This design was run with a modified .lib file in place of the original IHP SG13G2 PDK's. Gate delays, capacitances and power were changed (see the excerpt below), so these are not the results of the original IHP SG13G2. The PDK's .lef, .gds and wire RC files are unchanged.

<file path="config.mk">
export PLATFORM = ihp-sg13g2
export DESIGN_NAME = lsu_bus_ctrl
export DESIGN_NICKNAME = d
export VERILOG_FILES = /design/src/rtl/lsu_bus_ctrl.sv
export SDC_FILE = /design/constraint.sdc
export NUM_CORES = 1
export LEC_CHECK = 0
export ABC_AREA = 1
export ABC_CLOCK_PERIOD_IN_PS = 1250
export BUFFER_PORTS_ARGS = -buffer_cell sg13g2_buf_2
export CORE_MARGIN = 22
export CORE_UTILIZATION = 35
export CTS_CLUSTER_SIZE = 8
export DETAILED_ROUTE_END_ITERATION = 6
export LIB_FILES = /design/modified/sg13g2_stdcell_typ_1p20V_25C.lib
export SYNTH_ARGS = -nofsm -noshare
export SYNTH_HDL_FRONTEND = slang
export SYNTH_SLANG_ARGS = --single-unit
</file>
<file path="constraint.sdc">
create_clock -name s_clk_i -period 1.25 [get_ports s_clk_i]
set_clock_uncertainty 0.05 [all_clocks]
set_input_delay 0.0625 -clock s_clk_i [delete_from_list [all_inputs] [get_ports s_clk_i]]
set_output_delay 0.0625 -clock s_clk_i [all_outputs]
set_load 0.05 [all_outputs]
</file>
<file path="src/rtl/lsu_bus_ctrl.sv">
// rtl/lsu_bus_ctrl.sv - load/store unit to AHB-Lite single-transfer bus controller.
// Optional misalignment trap enabled by defining LSU_MISALIGN_CHECK_EN.
module lsu_bus_ctrl (
   input  logic        s_clk_i,
   input  logic        s_reset_i,
   input  logic        s_req_i,
   input  logic        s_we_i,
   input  logic [31:0] s_addr_i,
   input  logic [31:0] s_wdata_i,
   input  logic [1:0]  s_size_i,
   input  logic        s_unsigned_i,
   input  logic        s_flush_i,
   output logic        s_stall_o,
   output logic [4:0]  s_ld_info_o,
   output logic [31:0] s_ldata_o,
   output logic        s_ldata_val_o,
   output logic        s_done_o,
   output logic        s_err_o,
   output logic [31:0] s_haddr_o,
   output logic        s_hwrite_o,
   output logic [2:0]  s_hsize_o,
   output logic [1:0]  s_htrans_o,
   output logic [31:0] s_hwdata_o,
   input  logic [31:0] s_hrdata_i,
   input  logic        s_hready_i,
   input  logic        s_hresp_i
);

   typedef enum logic [1:0] {IDLE = 2'd0, ADDR = 2'd1, DATA = 2'd2, MERR = 2'd3} state_t;

   localparam logic [1:0] HTRANS_IDLE   = 2'b00;
   localparam logic [1:0] HTRANS_NONSEQ = 2'b10;

   state_t      state_q;
   logic        flush_q;
   logic        done_q, err_q, ldata_val_q;
   logic [4:0]  ld_info_q;
   logic [31:0] ldata_q;
   logic [31:0] haddr_q, hwdata_q;
   logic        hwrite_q;
   logic [2:0]  hsize_q;
   logic [1:0]  htrans_q;

   logic [31:0] haddr_d, hwdata_d;
   logic [4:0]  ld_info_d;
   logic        flush_d;

   always_comb begin
      haddr_d = s_addr_i;
      if (s_size_i == 2'b01) haddr_d[0] = 1'b0;
      if (s_size_i[1])       haddr_d[1:0] = 2'b00;
      case (s_size_i)
         2'b00:   hwdata_d = {4{s_wdata_i[7:0]}};
         2'b01:   hwdata_d = {2{s_wdata_i[15:0]}};
         default: hwdata_d = s_wdata_i;
      endcase
      ld_info_d = {s_unsigned_i, s_size_i == 2'b10, s_size_i == 2'b01, s_addr_i[1:0]};
   end

   // A flush seen in any cycle of the transfer, including the completing one, kills the pulses.
   assign flush_d = flush_q | s_flush_i;

`ifdef LSU_MISALIGN_CHECK_EN
   logic misalign_d;
   assign misalign_d = ((s_size_i == 2'b01) && s_addr_i[0]) ||
                       (s_size_i[1] && (s_addr_i[1:0] != 2'b00));
`endif

   always_ff @(posedge s_clk_i or posedge s_reset_i) begin
      if (s_reset_i) begin
         state_q     <= IDLE;
         flush_q     <= 1'b0;
         done_q      <= 1'b0;
         err_q       <= 1'b0;
         ldata_val_q <= 1'b0;
         ld_info_q   <= 5'd0;
         ldata_q     <= 32'd0;
         haddr_q     <= 32'd0;
         hwdata_q    <= 32'd0;
         hwrite_q    <= 1'b0;
         hsize_q     <= 3'd0;
         htrans_q    <= HTRANS_IDLE;
      end else begin
         done_q      <= 1'b0;
         err_q       <= 1'b0;
         ldata_val_q <= 1'b0;
         case (state_q)
            IDLE: begin
               if (s_req_i) begin
                  ld_info_q <= ld_info_d;
                  flush_q   <= s_flush_i;
`ifdef LSU_MISALIGN_CHECK_EN
                  if (misalign_d) begin
                     state_q <= MERR;
                     done_q  <= ~s_flush_i;
                     err_q   <= ~s_flush_i;
                  end else
`endif
                  begin
                     state_q  <= ADDR;
                     htrans_q <= HTRANS_NONSEQ;
                     haddr_q  <= haddr_d;
                     hsize_q  <= {1'b0, s_size_i};
                     hwrite_q <= s_we_i;
                     hwdata_q <= hwdata_d;
                  end
               end
            end
            ADDR: begin
               flush_q <= flush_d;
               if (s_hready_i) begin
                  state_q  <= DATA;
                  htrans_q <= HTRANS_IDLE;
               end
            end
            DATA: begin
               flush_q <= flush_d;
               // hresp with hready low is the first half of an error response: just wait.
               if (s_hready_i) begin
                  state_q <= IDLE;
                  done_q  <= ~flush_d;
                  if (s_hresp_i) begin
                     err_q <= ~flush_d;
                  end else if (!hwrite_q && !flush_d) begin
                     ldata_q     <= s_hrdata_i;
                     ldata_val_q <= 1'b1;
                  end
               end
            end
            MERR: begin
               state_q <= IDLE;
            end
            default: begin
               state_q <= IDLE;
            end
         endcase
      end
   end

   assign s_stall_o     = (state_q != IDLE);
   assign s_ld_info_o   = ld_info_q;
   assign s_ldata_o     = ldata_q;
   assign s_ldata_val_o = ldata_val_q;
   assign s_done_o      = done_q;
   assign s_err_o       = err_q;
   assign s_haddr_o     = haddr_q;
   assign s_hwrite_o    = hwrite_q;
   assign s_hsize_o     = hsize_q;
   assign s_htrans_o    = htrans_q;
   assign s_hwdata_o    = hwdata_q;

endmodule

</file>
<file path="ihp-sg13g2_excerpts/config.mk">
# Some lines of ihp-sg13g2/config.mk
# The design's config.mk overrides what is set with ?=.
export DONT_USE_CELLS += \
sg13g2_lgcp_1 \
sg13g2_sighold \
sg13g2_slgcp_1 \
sg13g2_dfrbp_2
export CORE_MARGIN ?= 17.5
export PLACE_DENSITY ?= 0.65
export MIN_ROUTING_LAYER    ?= Metal2
export MAX_ROUTING_LAYER    ?= Metal5
</file>
<file path="ihp-sg13g2_excerpts/tech.lef">
# Some lines of ihp-sg13g2/lef/sg13g2_tech.lef
LAYER Metal1
  TYPE ROUTING ;
  DIRECTION HORIZONTAL ;
  PITCH 0.42 ;
  WIDTH 0.16 ;
END Metal1
LAYER Metal2
  TYPE ROUTING ;
  DIRECTION VERTICAL ;
  PITCH 0.48 ;
  WIDTH 0.20 ;
END Metal2
LAYER Metal3
  TYPE ROUTING ;
  DIRECTION HORIZONTAL ;
  PITCH 0.42 ;
  WIDTH 0.20 ;
END Metal3
LAYER Metal4
  TYPE ROUTING ;
  DIRECTION VERTICAL ;
  PITCH 0.48 ;
  WIDTH 0.20 ;
END Metal4
LAYER Metal5
  TYPE ROUTING ;
  DIRECTION HORIZONTAL ;
  PITCH 0.42 ;
  WIDTH 0.20 ;
END Metal5
# Some lines of ihp-sg13g2/lef/sg13g2_stdcell.lef
SITE CoreSite
  CLASS CORE ;
  SIZE 0.48 BY 3.78 ;
END CoreSite
</file>
<file path="ihp-sg13g2_excerpts/setRC.tcl">
# Some lines of ihp-sg13g2/setRC.tcl
# kohm/um and pF/um, for estimates until the routed wires are extracted.
set_layer_rc -layer Metal2 -resistance 2.53519E-03 -capacitance 1.69121E-04
set_layer_rc -layer Metal3 -resistance 1.54329E-03 -capacitance 1.82832E-04
set_layer_rc -layer Metal4 -resistance 6.31424E-04 -capacitance 1.66454E-04
set_layer_rc -layer Metal5 -resistance 6.84051E-04 -capacitance 8.57431E-05
set_wire_rc -signal -resistance 2.07259E-03 -capacitance 1.73072E-04
set_wire_rc -clock -resistance 2.48603E-03 -capacitance 1.44812E-04
</file>
<file path="ihp-sg13g2_excerpts/modified/cells.lib">
/* modified .lib: these are not the original PDK's values */
/* An excerpt, not the whole library; the values are the modified ones that the flow read. It holds,
   for a selection of cell families, the type with the most total area after synthesis (run 1). It
   also covers part of the worst setup path after synthesis (run 1). Some of that path's arcs have
   their delay table, with only the index points near the path's slews and loads. Further tables are
   examples, with their first few index points only. Other cells, attributes and tables are omitted.
   */
/* /design/modified/sg13g2_stdcell_typ_1p20V_25C.lib (modified) */
library (sg13g2_stdcell_typ_1p20V_25C) {
  delay_model : table_lookup;
  capacitive_load_unit (1,pf);
  leakage_power_unit : "1pW";
  time_unit : "1ns";
  voltage_unit : "1V";
  nom_voltage : 1.2;
  power_lut_template (POWER_7x7ds1) {
    variable_1 : input_transition_time;
    variable_2 : total_output_net_capacitance;
  }
  lu_table_template (TIMING_DELAY_7x7ds1) {
    variable_1 : input_net_transition;
    variable_2 : total_output_net_capacitance;
  }
  power_lut_template (passive_POWER_7x1ds1) {
    variable_1 : input_transition_time;
  }
  cell (sg13g2_a21oi_1) {
    area : 9.072;
    cell_leakage_power : 212.927;
    pin (Y) {
      direction : "output";
      function : "!((A1*A2)+B1)";
      timing () {
        related_pin : "A1";
        timing_sense : negative_unate;
        timing_type : combinational;
        cell_rise (TIMING_DELAY_7x7ds1) {
          index_1 ("0.0186, 0.0966");
          index_2 ("0.001, 0.0234");
          values ( \
            "0.0351826, 0.134027", \
            "0.0544859, 0.158371" \
          );
        }
      }
    }
    pin (A1) {
      direction : "input";
      capacitance : 0.00274267;
    }
    pin (A2) {
      direction : "input";
      capacitance : 0.00277504;
    }
    pin (B1) {
      direction : "input";
      capacitance : 0.00261924;
    }
  }
  cell (sg13g2_buf_2) {
    area : 9.072;
    cell_leakage_power : 335.858;
    pin (X) {
      direction : "output";
      function : "A";
      timing () {
        related_pin : "A";
        timing_sense : positive_unate;
        timing_type : combinational;
        cell_fall (TIMING_DELAY_7x7ds1) {
          index_1 ("0.0186, 0.0966");
          index_2 ("0.001, 0.0468, 0.078");
          values ( \
            "0.0451753, 0.0907003, 0.116702", \
            "0.0720232, 0.11851, 0.144575" \
          );
        }
      }
    }
    pin (A) {
      direction : "input";
      capacitance : 0.0024883;
    }
  }
  cell (sg13g2_dfrbpq_1) {
    area : 48.9888;
    cell_leakage_power : 730.038;
    pin (Q) {
      direction : "output";
      function : "IQ";
      timing () {
        related_pin : "CLK";
        timing_sense : non_unate;
        timing_type : rising_edge;
        cell_fall (TIMING_DELAY_7x7ds1) {
          index_1 ("0.0186, 0.0966, 0.174");
          index_2 ("0.039, 0.0648, 0.108");
          values ( \
            "0.177924, 0.219627, 0.289411", \
            "0.20557, 0.247252, 0.316925", \
            "0.223978, 0.265646, 0.335317" \
          );
        }
      }
    }
    pin (CLK) {
      direction : "input";
      capacitance : 0.00227114;
      internal_power () {
        rise_power (passive_POWER_7x1ds1) {
          index_1 ("0.0186, 0.0966");
          values ( \
            "0.0135876, 0.0131124" \
          );
        }
      }
    }
    pin (D) {
      direction : "input";
      capacitance : 0.00116409;
    }
    pin (RESET_B) {
      direction : "input";
      capacitance : 0.00417106;
    }
    ff (IQ,IQN) {
      clear : "RESET_B'";
      clocked_on : "CLK";
      next_state : "D";
    }
  }
  cell (sg13g2_inv_1) {
    area : 5.4432;
    cell_leakage_power : 91.3546;
    pin (Y) {
      direction : "output";
      function : "!(A)";
      timing () {
        related_pin : "A";
        timing_sense : negative_unate;
        timing_type : combinational;
        cell_rise (TIMING_DELAY_7x7ds1) {
          index_1 ("0.0186, 0.0966");
          index_2 ("0.001, 0.0234, 0.039");
          values ( \
            "0.0146009, 0.0602768, 0.0909773", \
            "0.0282817, 0.0904391, 0.122363" \
          );
        }
      }
    }
    pin (A) {
      direction : "input";
      capacitance : 0.00229396;
    }
  }
  cell (sg13g2_nand2_1) {
    area : 7.2576;
    cell_leakage_power : 144.617;
    pin (Y) {
      direction : "output";
      function : "!(A*B)";
      timing () {
        related_pin : "A";
        timing_sense : negative_unate;
        timing_type : combinational;
        cell_rise (TIMING_DELAY_7x7ds1) {
          index_1 ("0.0186, 0.0966, 0.174");
          index_2 ("0.001, 0.0234");
          values ( \
            "0.0156754, 0.0599336", \
            "0.0301569, 0.089364", \
            "0.0373837, 0.112683" \
          );
        }
      }
      internal_power () {
        related_pin : "B";
        rise_power (POWER_7x7ds1) {
          index_1 ("0.0186, 0.0966");
          index_2 ("0.001, 0.0234, 0.039");
          values ( \
            "0.00226342, 0.00243461, 0.00240597", \
            "0.00208641, 0.00227666, 0.00228269" \
          );
        }
      }
    }
    pin (A) {
      direction : "input";
      capacitance : 0.00294365;
    }
    pin (B) {
      direction : "input";
      capacitance : 0.00303768;
    }
  }
  cell (sg13g2_nand3_1) {
    area : 9.072;
    pin (Y) {
      direction : "output";
      function : "!(A*B*C)";
      timing () {
        related_pin : "C";
        timing_sense : negative_unate;
        timing_type : combinational;
        cell_fall (TIMING_DELAY_7x7ds1) {
          index_1 ("0.0966, 0.174, 0.3294");
          index_2 ("0.001, 0.0234");
          values ( \
            "0.0571961, 0.154396", \
            "0.0689234, 0.172626", \
            "0.0850418, 0.203846" \
          );
        }
      }
    }
    pin (A) {
      direction : "input";
      capacitance : 0.00293737;
    }
    pin (B) {
      direction : "input";
      capacitance : 0.00306968;
    }
    pin (C) {
      direction : "input";
      capacitance : 0.00303875;
    }
  }
  cell (sg13g2_nor2_2) {
    area : 10.8864;
    cell_leakage_power : 189.082;
    pin (Y) {
      direction : "output";
      function : "!(A+B)";
      timing () {
        related_pin : "B";
        timing_sense : negative_unate;
        timing_type : combinational;
        cell_rise (TIMING_DELAY_7x7ds1) {
          index_1 ("0.0186, 0.0966, 0.174");
          index_2 ("0.001, 0.0234");
          values ( \
            "0.0344776, 0.110242", \
            "0.0572592, 0.147899", \
            "0.0689821, 0.17939" \
          );
        }
      }
    }
    pin (A) {
      direction : "input";
      capacitance : 0.00487479;
    }
    pin (B) {
      direction : "input";
      capacitance : 0.00470763;
    }
  }
  cell (sg13g2_o21ai_1) {
    area : 9.072;
    cell_leakage_power : 205.157;
    pin (Y) {
      direction : "output";
      function : "!((A1+A2)*B1)";
      timing () {
        related_pin : "A1";
        timing_sense : negative_unate;
        timing_type : combinational;
        cell_rise (TIMING_DELAY_7x7ds1) {
          index_1 ("0.0186, 0.0966");
          index_2 ("0.001, 0.0234, 0.039");
          values ( \
            "0.0735256, 0.24599, 0.364082", \
            "0.104883, 0.281635, 0.400039" \
          );
        }
      }
      internal_power () {
        related_pin : "B1";
        rise_power (POWER_7x7ds1) {
          index_1 ("0.0186, 0.0966");
          index_2 ("0.001, 0.0234");
          values ( \
            "0.00243386, 0.00317192", \
            "0.00221345, 0.00283272" \
          );
        }
      }
    }
    pin (A1) {
      direction : "input";
      capacitance : 0.00350641;
    }
    pin (A2) {
      direction : "input";
      capacitance : 0.00347422;
    }
    pin (B1) {
      direction : "input";
      capacitance : 0.00333802;
    }
  }
  cell (sg13g2_tielo) {
    area : 7.2576;
    cell_leakage_power : 120.324;
    pin (L_LO) {
      direction : "output";
      function : "0";
    }
  }
}
</file>
The following results are with the modified .lib, not the original.
### Word-level counts from Yosys, hierarchy flattened

Index checks and enable logic that the tools add are counted.

* word-level logic and storage cells: 57
* output and inout bits: 111
* register bits: 112
* input bits: 106

* multiplexer cells: 20
* reduce and logical (&&, ||, !) cells: 14
* equal/unequal tests: 8
* bitwise gates (word level): 3

Operator list (number)
* 32-bit one-hot mux with 2 select lines: 1
* 1-bit two-way mux: 11
* 2-bit two-way mux: 5
* 2-bit one-hot mux with 4 select lines: 1
* 2-bit equality test (second input constant): 3
* 2-bit inequality test (second input constant): 3
* 3-bit AND reduction: 2
* 2-bit nonzero test: 3
* 2-bit by 1-bit equality test with 1-bit output (second input constant): 2
* 2-bit zero test: 2
* 2-bit one-hot mux with 2 select lines: 1
* 2-bit AND reduction: 2
* 4-bit AND reduction: 1
* 1-bit zero test: 2
* 1-bit inverter: 2
* 1-bit one-hot mux with 2 select lines: 1
* 2-bit OR reduction: 1
* 1-bit logical AND: 1
* 1-bit OR: 1

### Longest topological paths before layout

Gate-level depths: netlist (run 1).

* depth after elaboration: 7
* mapped depth: 8
* depth with buffers taken out: 6

### Least setup slack after synthesis (run 1)

No wires, ideal clock.

* path type: register to register
* from: register hwrite_q (netlist: s_hwrite_o)
* to: register ldata_q[10] (netlist: s_ldata_o[10])
* data required time: 1.115 ns
* clock period less this slack: 0.722 ns
* slack: 0.528 ns
* arrival time: 0.587 ns
* cell stages (with the launch flop): 7
* setup time: 0.085 ns
* cell sequence: dfrbpq_1 > nor2_2 > nand3_1 > buf_2 > buf_2 > nand2_1 > nand2_1

* cells in the longest elaborated chain, start to end: 3

Ends and longest elaborated chain
* from (decl): RTL line 40 `logic hwrite_q;`
* from (signal assigned): RTL line 104 `hwrite_q <= s_we_i;`
* 1-bit zero test: RTL line 124 `end else if (!hwrite_q && !flush_d) begin`
* 1-bit logical AND: RTL line 124
* 4-bit AND reduction (no line)
* to (signal assigned): RTL line 125 `ldata_q <= s_hrdata_i;`
* to (decl): RTL line 38 `logic [31:0] ldata_q;`

No other way between the ends.
A chain may end at the register's enable or synchronous reset.

### Final worst setup path (run 1)

* from: register state_q[1]
* to: register hwdata_q[19] (netlist: s_hwdata_o[19])

* cells in the longest elaborated chain, start to end: 2

Ends and longest elaborated chain
* from (decl): RTL line 34 `state_t state_q;`
* from (signal assigned): RTL line 71 `state_q <= IDLE;`
* from (signal assigned): RTL line 100 `state_q <= ADDR;`
* from (signal assigned): RTL line 112 `state_q <= DATA;`
* 2-bit zero test: RTL line 87 `case (state_q)`
* 2-bit AND reduction (no line)
* to (signal assigned): RTL line 105 `hwdata_q <= hwdata_d;`
* to (decl): RTL line 39 `logic [31:0] haddr_q, hwdata_q;`

No other way between the ends.

### Use of the excerpt's cells after synthesis (run 1)

Instances and area
* dfrbpq_1: number 111, area 5437.8 µm²
* nand2_1: number 177, area 1284.6 µm²
* nand3_1: number 55, area 499.0 µm²
* o21ai_1: number 49, area 444.5 µm²
* inv_1: number 52, area 283.0 µm²
* buf_2: number 18, area 163.3 µm²
* a21oi_1: number 9, area 81.6 µm²
* nor2_2: number 1, area 10.9 µm²
* tielo: number 1, area 7.3 µm²
* other types (8): number 66, area 669.5 µm²
* all cells: number 539, area 8881.5 µm²

### Worst setup path after synthesis (run 1), arc by arc

No wires, ideal clock.

* path type: register to register
* launch clock arrival: 0.0000 ns

Arc by arc
* dfrbpq_1: arc CLK->Q, edge in and out rise->fall, input transition 0.0000 ns, load capacitance 0.0575 pF, cell delay 0.2012 ns, output arrival 0.2012 ns
* nor2_2: arc B->Y, edge in and out fall->rise, input transition 0.1316 ns, load capacitance 0.0161 pF, cell delay 0.1295 ns, output arrival 0.3308 ns
* nand3_1: arc C->Y, edge in and out rise->fall, input transition 0.1111 ns, load capacitance 0.0024 pF, cell delay 0.0658 ns, output arrival 0.3965 ns
* buf_2: arc A->X, edge in and out fall->fall, input transition 0.0359 ns, load capacitance 0.0160 pF, cell delay 0.0661 ns, output arrival 0.4627 ns
* buf_2: arc A->X, edge in and out fall->fall, input transition 0.0281 ns, load capacitance 0.0290 pF, cell delay 0.0764 ns, output arrival 0.5390 ns
* nand2_1: arc A->Y, edge in and out fall->rise, input transition 0.0418 ns, load capacitance 0.0030 pF, cell delay 0.0243 ns, output arrival 0.5633 ns
* nand2_1: arc A->Y, edge in and out rise->fall, input transition 0.0316 ns, load capacitance 0.0012 pF, cell delay 0.0239 ns, output arrival 0.5872 ns

* arrival time: 0.5872 ns
* data required time: 1.1152 ns
* slack: 0.5280 ns

The following results are with the modified .lib, not the original.
==> results of run 1 <==
[layer usage]
layer   share of wire, %  wire length (um)
Metal2                53             13700
Metal3                46             12000
Metal4               1.7               442
Metal5                 0                 0
[worst max-delay path by stage]
stage | to | slack (ns) | cells past startpoint
floorplan | flush_q | 0.46 | 1
global placement | s_haddr_o[18] | 0.33 | 6
detailed placement | s_hwdata_o[18] | 0.29 | 7
CTS | s_hwdata_o[18] | 0.03 | 8
global route | s_hwdata_o[23] | 0.15 | 9
finish | s_hwdata_o[19] | 0.18 | 9
[per-stage QoR]
step                      setup WS (ns)  cell area, um^2  utilization [%]  hold slack [ns]
after floorplan                   0.455             8890                -           0.0675
after global placement            0.327            11000             44.7            0.132
after detailed placement          0.286            11000             44.7            0.134
after CTS                        0.0287            13600             55.3          0.00114
after global routing              0.147            13600             55.4           0.0203
final                             0.178            13600             55.4           0.0236
[synthesized netlist by cell type]
| cell type | n | area share [%] |
|---|---|---|
| nand2_1 | 177 | 14 |
| dfrbpq_1 | 111 | 61 |
| nand3_1 | 55 | 5.6 |
| inv_1 | 52 | 3.2 |
| o21ai_1 | 49 | 5.0 |
| nand4_1 | 32 | 3.9 |
| buf_2 | 18 | 1.8 |
| buf_1 | 14 | 1.1 |
| a21oi_1 | 9 | 0.92 |
| nand2b_1 | 8 | 0.82 |
| buf_4 | 7 | 1.1 |
| inv_2 | 2 | 0.16 |
| a21o_1 | 1 | 0.14 |
| nand2_2 | 1 | 0.12 |
| nor2_1 | 1 | 0.082 |
| nor2_2 | 1 | 0.12 |
| tielo | 1 | 0.082 |
[sequential cells by signal, indices dropped and copies added, names as in the netlist, 2 cells and up]
name and cells:
s_hsize_o 2, s_ld_info_o 5, state_q 2, s_ldata_o 32
s_haddr_o 32, s_hwdata_o 32
[layout by cell type (no fill, tap or decap), types with 8 or more instances in the layout]
master,Yosys,layout
buf_2,18,219
nand2_1,177,177
dlygate4sd3_1,0,112
dfrbpq_1,111,111
buf_1,14,74
nand3_1,55,55
inv_1,52,51
o21ai_1,49,49
nand4_1,32,32
buf_16,0,16
a21oi_1,9,9
nand2b_1,8,8
[power breakdown]
part / internal, W / switching (W)
registers: 0.00853 / 0.000507
clock network: 0.00331 / 0.000891
logic: 0.00291 / 0.00408
[worst max-delay path: cells and delay by family (launching register included)]
family                 cells  cell delay (ns)
buffers and inverters      6             0.63
DFF                        1             0.14
and+or+nand+nor            3             0.17
[area by class of cell]
class,instances,area (um^2)
fill,1311,11000
sequential,111,5440
timing repair buffer,405,4360
multi-input combinational,334,2770
clock buffer,18,758
inverter,54,299
tie,2,14.5
[what timing repair did]
| action | CTS | global route |
|---|---|---|
| setup endpoints to repair | 0 | 4 |
| endpoints found under the hold margin | 105 | 0 |
| hold buffers | 112 | 0 |
| setup buffers | 0 | 4 |
[cell families (layout without fill, tap and decap cells)]
kind of cell           count (synthesis)  count (layout)  synth area share (%)
AND/OR/NAND/NOR                      275             275                  25.1
flip-flops                           111             111                  61.2
AO/OA/AOI/OAI                         59              59                  6.07
other                                  1               2                0.0817
buffers and inverters                 93             477                  7.48
==> key figures, run 1 <==
Global routing
  • Metal3 usage: 13.8%
  • Initial antenna violation count: 0
  • First-pass GRT wire length: 38.6 mm
  • Largest net degree at the start of global routing: 17
  • Metal2 usage: 20.8%
  • Number of global-route vias before repair: 5,156
  • Grt total ovfl: 0
  • Busiest grt layer: Metal2
  • Metal4 Usage GRT: 0.0533%
  • Global Route Usage Sum: 8.46%

Synth
  • Synthesized area per cell: 16.5 um^2
  • Seq/Total Area, Yosys: 61.2%
  • FF+latch count, synth: 111
  • Post-synthesis cell count: 539
  • Synth warn: 1
  • Synth cell types: 17
  • Synth Cell Area: 8880 um^2

Worst setup path
  • CP Launch Type: flip-flop
  • Critical-path top delay cell: dlygate4sd3_1
  • RR Endpoint: s_hwdata_o[19]
  • CP arrival: 1.15 ns
  • Most frequent CP cell: nand3_1
  • Max stage delay on crit path: 0.26 ns
  • Critical Path RT: 1.32 ns
  • R2R depth: 9
  • Crit path max fanout: 8
  • Setup crit start: state_q[1]
  • Cells along the critical path: inv_1, nand3_1, buf_4, inv_2, buf_2, buf_1, nand3_1, nand3_1, dlygate4sd3_1
  • Crit Reg-Reg Startpoint: state_q[1]
  • CP Class: reg -> reg
  • Reg-to-reg setup timing slack: 0.18 ns
  • Crit. End Element: flip-flop

Placed design
  • Routability Congestion: 0.604
  • Placed Cells: 790
  • Port bufs: 214
  • HPWL Detailed: 19.2 mm

STA
  • Setup_tns: 0 ns
  • Fmax: 0.933 GHz
  • Slew margin rel.: 93.0%
  • Pins over their slew limit: 0
  • Hold violation total from the final report: 0
  • Fin crit period: 1.07 ns
  • Period utilization: 85.8%
  • # setup viols final: 0
  • Worst Max-Slew Pin Slew: 0.176 ns
  • Unrepaired setup endpoints after global routing: false
  • Number of max-fanout violations in the final report: 1

Clock tree
  • Clk slew on worst S/H paths: 0.02 ns
  • CTS root buf: buf_8
  • Clk sink count: 111
  • CTS tree: done
  • Max Root-Sink Buffers: 2
  • Htree depth: 4
  • Worst-skew pair later-pin latency: 0.20 ns
  • CTS resizes: 0
  • Number of buffers created by CTS: 17

Floorplanning
  • Initial core utilization: 36.1%
  • Boundary Pins: 217
  • Num rows: 41
  • Die area: 41,300 um^2
  • Die extent in x: 203 um
  • Core ar.: 24,600 um^2
  • Taps Inserted: 0
  • Die height: 203 um

Power and ir drop
  • VDD IR max: 14.1 mV
  • Leakage power: 1600 nW
  • Pwr/cell area: 1480 nW/um^2
  • Overall power: 0.0202 W

Route
  • ANT nets after route: 0
  • Post-Route WL: 26.2 mm
  • Post-route DRC: 0
  • Vias post-DR: 4,935
  • DR vias/cell: 5.34
  • First DRT Iteration DRCs: 214
  • Drt pass-1 iters: 4
  • Routed len/inst: 28.3 um

Hold path
  • Tightest Hold Check Type: in -> reg
  • Worst hold start: s_wdata_i[30]
  • Hold EP: s_hwdata_o[30]
  • Hold Path Depth: 5

Layout
  • Non-filler cells, final: 924
  • ANT cells: 0
  • Share of cells above drive strength 1: 26.2%
  • Area grow syn2layout: 53.6%
  • Final net count: 1,031

Job
  • Max Cap Viol: 0

Run status
  • Failing checks: max-fanout violations
  • Status: finished, violations left
(Power assumes the default switching activity.)
==> run 2, diff against run 1 <==
- ABC_CLOCK_PERIOD_IN_PS: 1250 -> not set
- PLACE_DENSITY: not set -> 0.72
The following results are with the modified .lib, not the original.
==> key figures, run 2 (synthesis gave the netlist of run 1 again) <==
Run status
  • Failing checks: max-fanout violations
  • Status: finished, violations left

Route
  • Metal4 wire length: 864 um (+95%)
  • Routed len/inst: 28.8 um (+1.8%)
  • Drt pass-1 iters: 4 (unchanged)
  • Post-route DRC: 0 (unchanged)
  • Vias post-DR: 5,062 (+2.6%)
  • Metal3 routed WL: 11.5 mm (-4.1%)
  • Metal2 WL: 14.2 mm (+2.9%)
  • DR vias/cell: 5.51 (+3.1%)
  • First DRT Iteration DRCs: 250 (+17%)
  • Post-Route WL: 26.5 mm (+1.3%)
  • ANT nets after route: 0 (unchanged)

Floorplanning
  • Num rows: 41 (unchanged)
  • Die height: 203 um (unchanged)
  • Die extent in x: 203 um (unchanged)
  • Core ar.: 24,600 um^2 (unchanged)
  • Die area: 41,300 um^2 (unchanged)
  • Taps Inserted: 0 (unchanged)
  • Initial core utilization: 36.1% (unchanged)
  • Boundary Pins: 217 (unchanged)

STA
  • Pins over their slew limit: 0 (unchanged)
  • Fin crit period: 1.03 ns (-0.0438 ns)
  • Period utilization: 82.3% (-3.5 points)
  • Number of max-fanout violations in the final report: 1 (unchanged)
  • # setup viols final: 0 (unchanged)
  • Worst Max-Slew Pin Slew: 0.210 ns (+0.0338 ns)
  • Fmax: 0.972 GHz (+4.3%)
  • Worst hold slack: 0.0351 ns (+0.0115 ns)
  • Slew margin rel.: 91.6% (-1.3 points)
  • Hold violation total from the final report: 0 (unchanged)
  • Setup_tns: 0 ns (unchanged)
  • Unrepaired setup endpoints after global routing: false

Worst setup path
  • CP Launch Type: flip-flop
  • Setup crit start: state_q[0]
  • Crit Reg-Reg Startpoint: state_q[0]
  • CP Class: reg -> reg
  • CP arrival: 1.10 ns (-0.05 ns)
  • Crit. End Element: flip-flop
  • Critical Path RT: 1.32 ns (about the same)
  • Crit path max fanout: 8 (unchanged)

Power and ir drop
  • VDD IR max: 29.5 mV (+110%)
  • Sequential power share: 44.7% (about the same)
  • Net Switching: 0.00551 W (+0.56%)
  • Sw Share: 27.2% (+0.14 points)
  • Leakage power: 1620 nW (+1.3%)
  • Pwr/cell area: 1490 nW/um^2 (+0.35%)
  • Cell Int Power: 0.0147 W (-0.17%)
  • Combinational Power Share: 34.5% (about the same)
  • Share of total power in the clock network: 20.8% (about the same)

Clock tree
  • Worst-skew pair later-pin latency: 0.21 ns (about the same)
  • CTS tree: done
  • Htree depth: 4 (unchanged)
  • CTS resizes: 0 (unchanged)
  • Number of buffers created by CTS: 17 (unchanged)
  • Clk sink count: 111 (unchanged)
  • Clk slew on worst S/H paths: 0.02 ns (about the same)
  • Max Root-Sink Buffers: 2 (unchanged)
  • CTS root buf: buf_8

Layout
  • Filler cell count: 1,271 (-3.1%)
  • Non-filler cells, final: 919 (-0.54%)
  • Share of cells above drive strength 1: 25.9% (-0.29 points)
  • Commonest non-fill, non-tap cells in the layout: buf_2 (215), nand2_1 (177), dlygate4sd3_1 (112)
  • Area grow syn2layout: 53.1%
  • Final net count: 1,026 (-0.48%)
  • Most common library cell in the layout ignoring fill and taps: buf_2
  • ANT cells: 0 (unchanged)

Placed design
  • Placed Cells: 787 (-0.38%)
  • Port bufs: 214 (unchanged)
  • HPWL Detailed: 19.0 mm (-0.89%)
  • Routability Congestion: 0.622 (+3.0%)

Hold path
  • Worst hold start: s_size_i[0]
  • Tightest Hold Check Type: in -> reg

Global routing
  • Grt total ovfl: 0 (unchanged)
  • Initial antenna violation count: 0 (unchanged)
  • Largest net degree at the start of global routing: 17 (unchanged)
  • First-pass GRT wire length: 39.1 mm (+1.5%)
  • Global Route Usage Sum: 8.55% (+0.091 points)
  • Number of global-route vias before repair: 5,191 (+0.68%)

Job
  • Max Cap Viol: 0 (unchanged)
run 2: layout make-up:
type	instances	area, um^2	area share (%)
flip-flops and latches	111	5440	40.0
repair buffers	400	4310	31.7
multi-input cells	334	2770	20.4
clock buffers	18	758	5.58
inverters	54	299	2.20
tie cells	2	14.5	0.107
run 2: power groups by stage:
stage	Combinational, W	Clock [W]	Sequential (W)
floorplan	0.00156	0	0.0114
global placement	0.00627	0	0.00905
detailed placement	0.00634	0	0.00906
CTS	0.00694	0.00424	0.00904
global route	0.00735	0.00439	0.00917
finish	0.00698	0.00421	0.00905
run 2: through the flow:
stage	worst slack [ns]	util [%]	total power, W	instance area [um^2]
CTS	0.0847	55.1	0.0202	13600
detailed placement	0.305	44.6	0.0154	11000
global placement	0.365	44.6	0.0153	11000
global route	0.155	55.2	0.0209	13600
finish	0.222	55.2	0.0202	13600
floorplan	0.455	-	0.0129	8890
run 2: critical path, stage by stage (launching register included):
cell and delay [ns]:
dfrbpq_1 0.14, inv_1 0.04, nand3_1 0.06, buf_4 0.07, buf_1 0.10, buf_1 0.10, nand2_1 0.04, nand3_1 0.05
dlygate4sd3_1 0.28
run 2: what timing repair did:
item | 4_1_cts | 5_1_grt
endpoints found under the setup margin | 0 | 8
hold endpoints to repair | 107 | 0
hold buffers | 112 | 0
setup buffers | 0 | 2
run 2: worst paths after layout:
kind | end | slack (ns) | cells past startpoint
max reg2reg | s_hwdata_o[18] | 0.22 | 8
min in group asynchronous | s_haddr_o[18] | 0.25 | 3
min | s_hwdata_o[24] | 0.04 | 5
max in group asynchronous | s_hwdata_o[28] | 0.56 | 5
max | s_hwdata_o[18] | 0.22 | 8
min reg2reg | s_ldata_o[20] | 0.15 | 2
run 2: metal layers:
metal | global-route usage (%) | up-vias | share of wire [%]
Metal5 | 0 | - | 0
Metal4 | 0 | 0 | 3.3
Metal3 | 13.1 | 135 | 43
Metal2 | 22.0 | 2338 | 53
Metal1 | - | 2589 | -
==> run 3, diff against run 2 <==
- PLACE_DENSITY: 0.72 -> 0.7
- clock period: 1.25 -> 1.05 ns (I/O delays scaled with it)
The following results are with the modified .lib, not the original.
==> key figures, run 3 (synthesis gave the netlist of run 1 again) <==
Run status
  • Status: finished, violations left
  • Failing checks: max-fanout violations

Floorplanning
  • Die height: 203 um (unchanged)
  • Die area: 41,300 um^2 (unchanged)
  • Taps Inserted: 0 (unchanged)
  • Initial core utilization: 36.1% (unchanged)
  • Boundary Pins: 217 (unchanged)
  • Num rows: 41 (unchanged)
  • Core ar.: 24,600 um^2 (unchanged)
  • Die extent in x: 203 um (unchanged)

Worst setup path
  • Critical Path RT: 1.12 ns (-0.20 ns)
  • Crit Reg-Reg Startpoint: state_q[0]
  • CP Launch Type: input pin
  • Max stage delay on crit path: 0.29 ns (about the same)
  • Crit path max fanout: 7 (-1)
  • CP bufs+invs: 3 (-2)
  • Cells along the critical path: dlygate4sd3_1, buf_2, nor2_2, nand3_1, buf_1, nand2_1, nand2_1
  • CP arrival: 0.96 ns (-0.14 ns)
  • Critical-path top delay cell: dlygate4sd3_1
  • Crit. End Element: flip-flop
  • Most frequent CP cell: nand2_1
  • Setup crit start: s_hresp_i
  • CP Class: in -> reg
  • CP delay by family, top: buffers and inverters

Clock tree
  • Max Root-Sink Buffers: 2 (unchanged)
  • Number of buffers created by CTS: 17 (unchanged)
  • CTS tree: done
  • CTS resizes: 0 (unchanged)
  • Clk sink count: 111 (unchanged)
  • Clk slew on worst S/H paths: 0.02 ns (about the same)
  • CTS root buf: buf_8
  • Htree depth: 4 (unchanged)
  • Worst-skew pair later-pin latency: 0.21 ns (about the same)

Global routing
  • Largest net degree at the start of global routing: 17 (unchanged)
  • Grt total ovfl: 0 (unchanged)
  • Initial antenna violation count: 0 (unchanged)
  • Number of global-route vias before repair: 5,152 (-0.75%)
  • Global Route Usage Sum: 8.62% (+0.070 points)
  • First-pass GRT wire length: 39.2 mm (+0.20%)

Route
  • Highest routed layer: Metal5
  • ANT nets after route: 0 (unchanged)
  • First DRT Iteration DRCs: 280 (+12%)
  • Metal4 wire length: 996 um (+15%)
  • Post-Route WL: 26.8 mm (+0.95%)
  • Routed len/inst: 29.2 um (+1.2%)
  • Metal2 WL: 14.2 mm (+0.44%)
  • Post-route DRC: 0 (unchanged)
  • DR vias/cell: 5.47 (-0.69%)
  • Vias post-DR: 5,016 (-0.91%)
  • Drt pass-1 iters: 4 (unchanged)
  • Metal3 routed WL: 11.5 mm (+0.43%)

STA
  • Slew margin rel.: 92.3% (+0.64 points)
  • Fin crit period: 0.890 ns
  • # setup viols final: 0 (unchanged)
  • Worst hold slack: 0.0173 ns (-0.0178 ns)
  • Unrepaired setup endpoints after global routing: false
  • Pins over their slew limit: 0 (unchanged)
  • Setup_tns: 0 ns (unchanged)
  • Period utilization: 84.7%
  • Fmax: 1.12 GHz
  • Number of max-fanout violations in the final report: 1 (unchanged)
  • Hold violation total from the final report: 0 (unchanged)
  • Worst Max-Slew Pin Slew: 0.194 ns (-0.0162 ns)

Placed design
  • HPWL Detailed: 19.4 mm (+2.0%)
  • Placed Cells: 791 (+0.51%)
  • Port bufs: 214 (unchanged)
  • Area after DPL: 11,000 um^2 (+0.56%)
  • Routability Congestion: 0.618 (-0.58%)

Power and ir drop
  • Leakage power: 1610 nW (-0.64%)
  • Pwr/cell area: 1760 nW/um^2 (+18%)
  • VDD IR max: 36.5 mV (+24%)

Job
  • Max Cap Viol: 0 (unchanged)

Layout
  • Final instance area: 13,500 um^2 (-0.40%)
  • Non-filler cells, final: 917 (-0.22%)
  • Area grow syn2layout: 52.5%
  • ANT cells: 0 (unchanged)
  • Final net count: 1,024 (-0.19%)
  • Most common library cell in the layout ignoring fill and taps: buf_2
  • Share of cells above drive strength 1: 26.9% (+1.0 points)
  • Filler cell count: 1,313 (+3.3%)
  • Commonest non-fill, non-tap cells in the layout: buf_2 (221), nand2_1 (177), dfrbpq_1 (111)

Hold path
  • Worst hold start: s_wdata_i[28]
  • Tightest Hold Check Type: in -> reg
## run 3: cell types whose count changed in the layout (fill, tap and decap cells not counted), sizes merged
cell	previous run	this run
dlygate4sd3	112	104
buf	306	312
## run 3: worst paths after layout
kind | end | slack [ns] | cells after the start
min reg2reg | s_ldata_o[26] | 0.15 | 2
max | s_ldata_o[31] | 0.16 | 7
min | s_hwdata_o[28] | 0.02 | 5
max in group asynchronous | s_hwdata_o[19] | 0.63 | 4
min in group asynchronous | s_done_o | 0.07 | 3
max reg2reg | s_hwdata_o[23] | 0.18 | 7
## run 3: repair_timing
action	4_1_cts	5_1_grt
hold endpoints to repair	107	0
hold buffers	104	0
setup endpoints to repair	0	1
setup buffers	0	4
## run 3: stage by stage
stage | setup WS [ns] | utilization [%] | power (W)
after floorplan | 0.265 | - | 0.0154
after global placement | 0.208 | 44.9 | 0.0184
after detailed placement | 0.175 | 44.9 | 0.0184
after CTS | 0.0596 | 54.9 | 0.0239
after global routing | 0.0706 | 55.0 | 0.0246
final | 0.160 | 55.0 | 0.0239
## run 3: area by class of cell
class,instances,area (um^2),share of cell area [%]
Multi-Input combinational cell,334,2770,20.5
Clock buffer,18,758,5.60
Tie cell,2,14.5,0.107
Timing Repair Buffer,398,4260,31.5
Inverter,54,299,2.21
Sequential cell,111,5440,40.2
## run 3: per-layer routing
layer	vias up	track usage (%)
Metal1	2583	-
Metal2	2308	21.5
Metal3	121	13.5
Metal4	4	0.501
Metal5	-	0
## run 3: where the power goes
part / switching, W / internal (W) / total, W
combinational: 0.00487 / 0.00321 / 0.00808
clock: 0.00106 / 0.00394 / 0.00500
sequential: 0.000623 / 0.0102 / 0.0108
total: 0.00655 / 0.0173 / 0.0239
## run 3: worst reg2reg max path, stage by stage, from the launching register on
cell	delay (ns)
dfrbpq_1	0.14
inv_1	0.04
nand3_1	0.08
buf_4	0.08
inv_2	0.05
nand3_1	0.05
dlygate4sd3_1	0.28
nand3_1	0.02
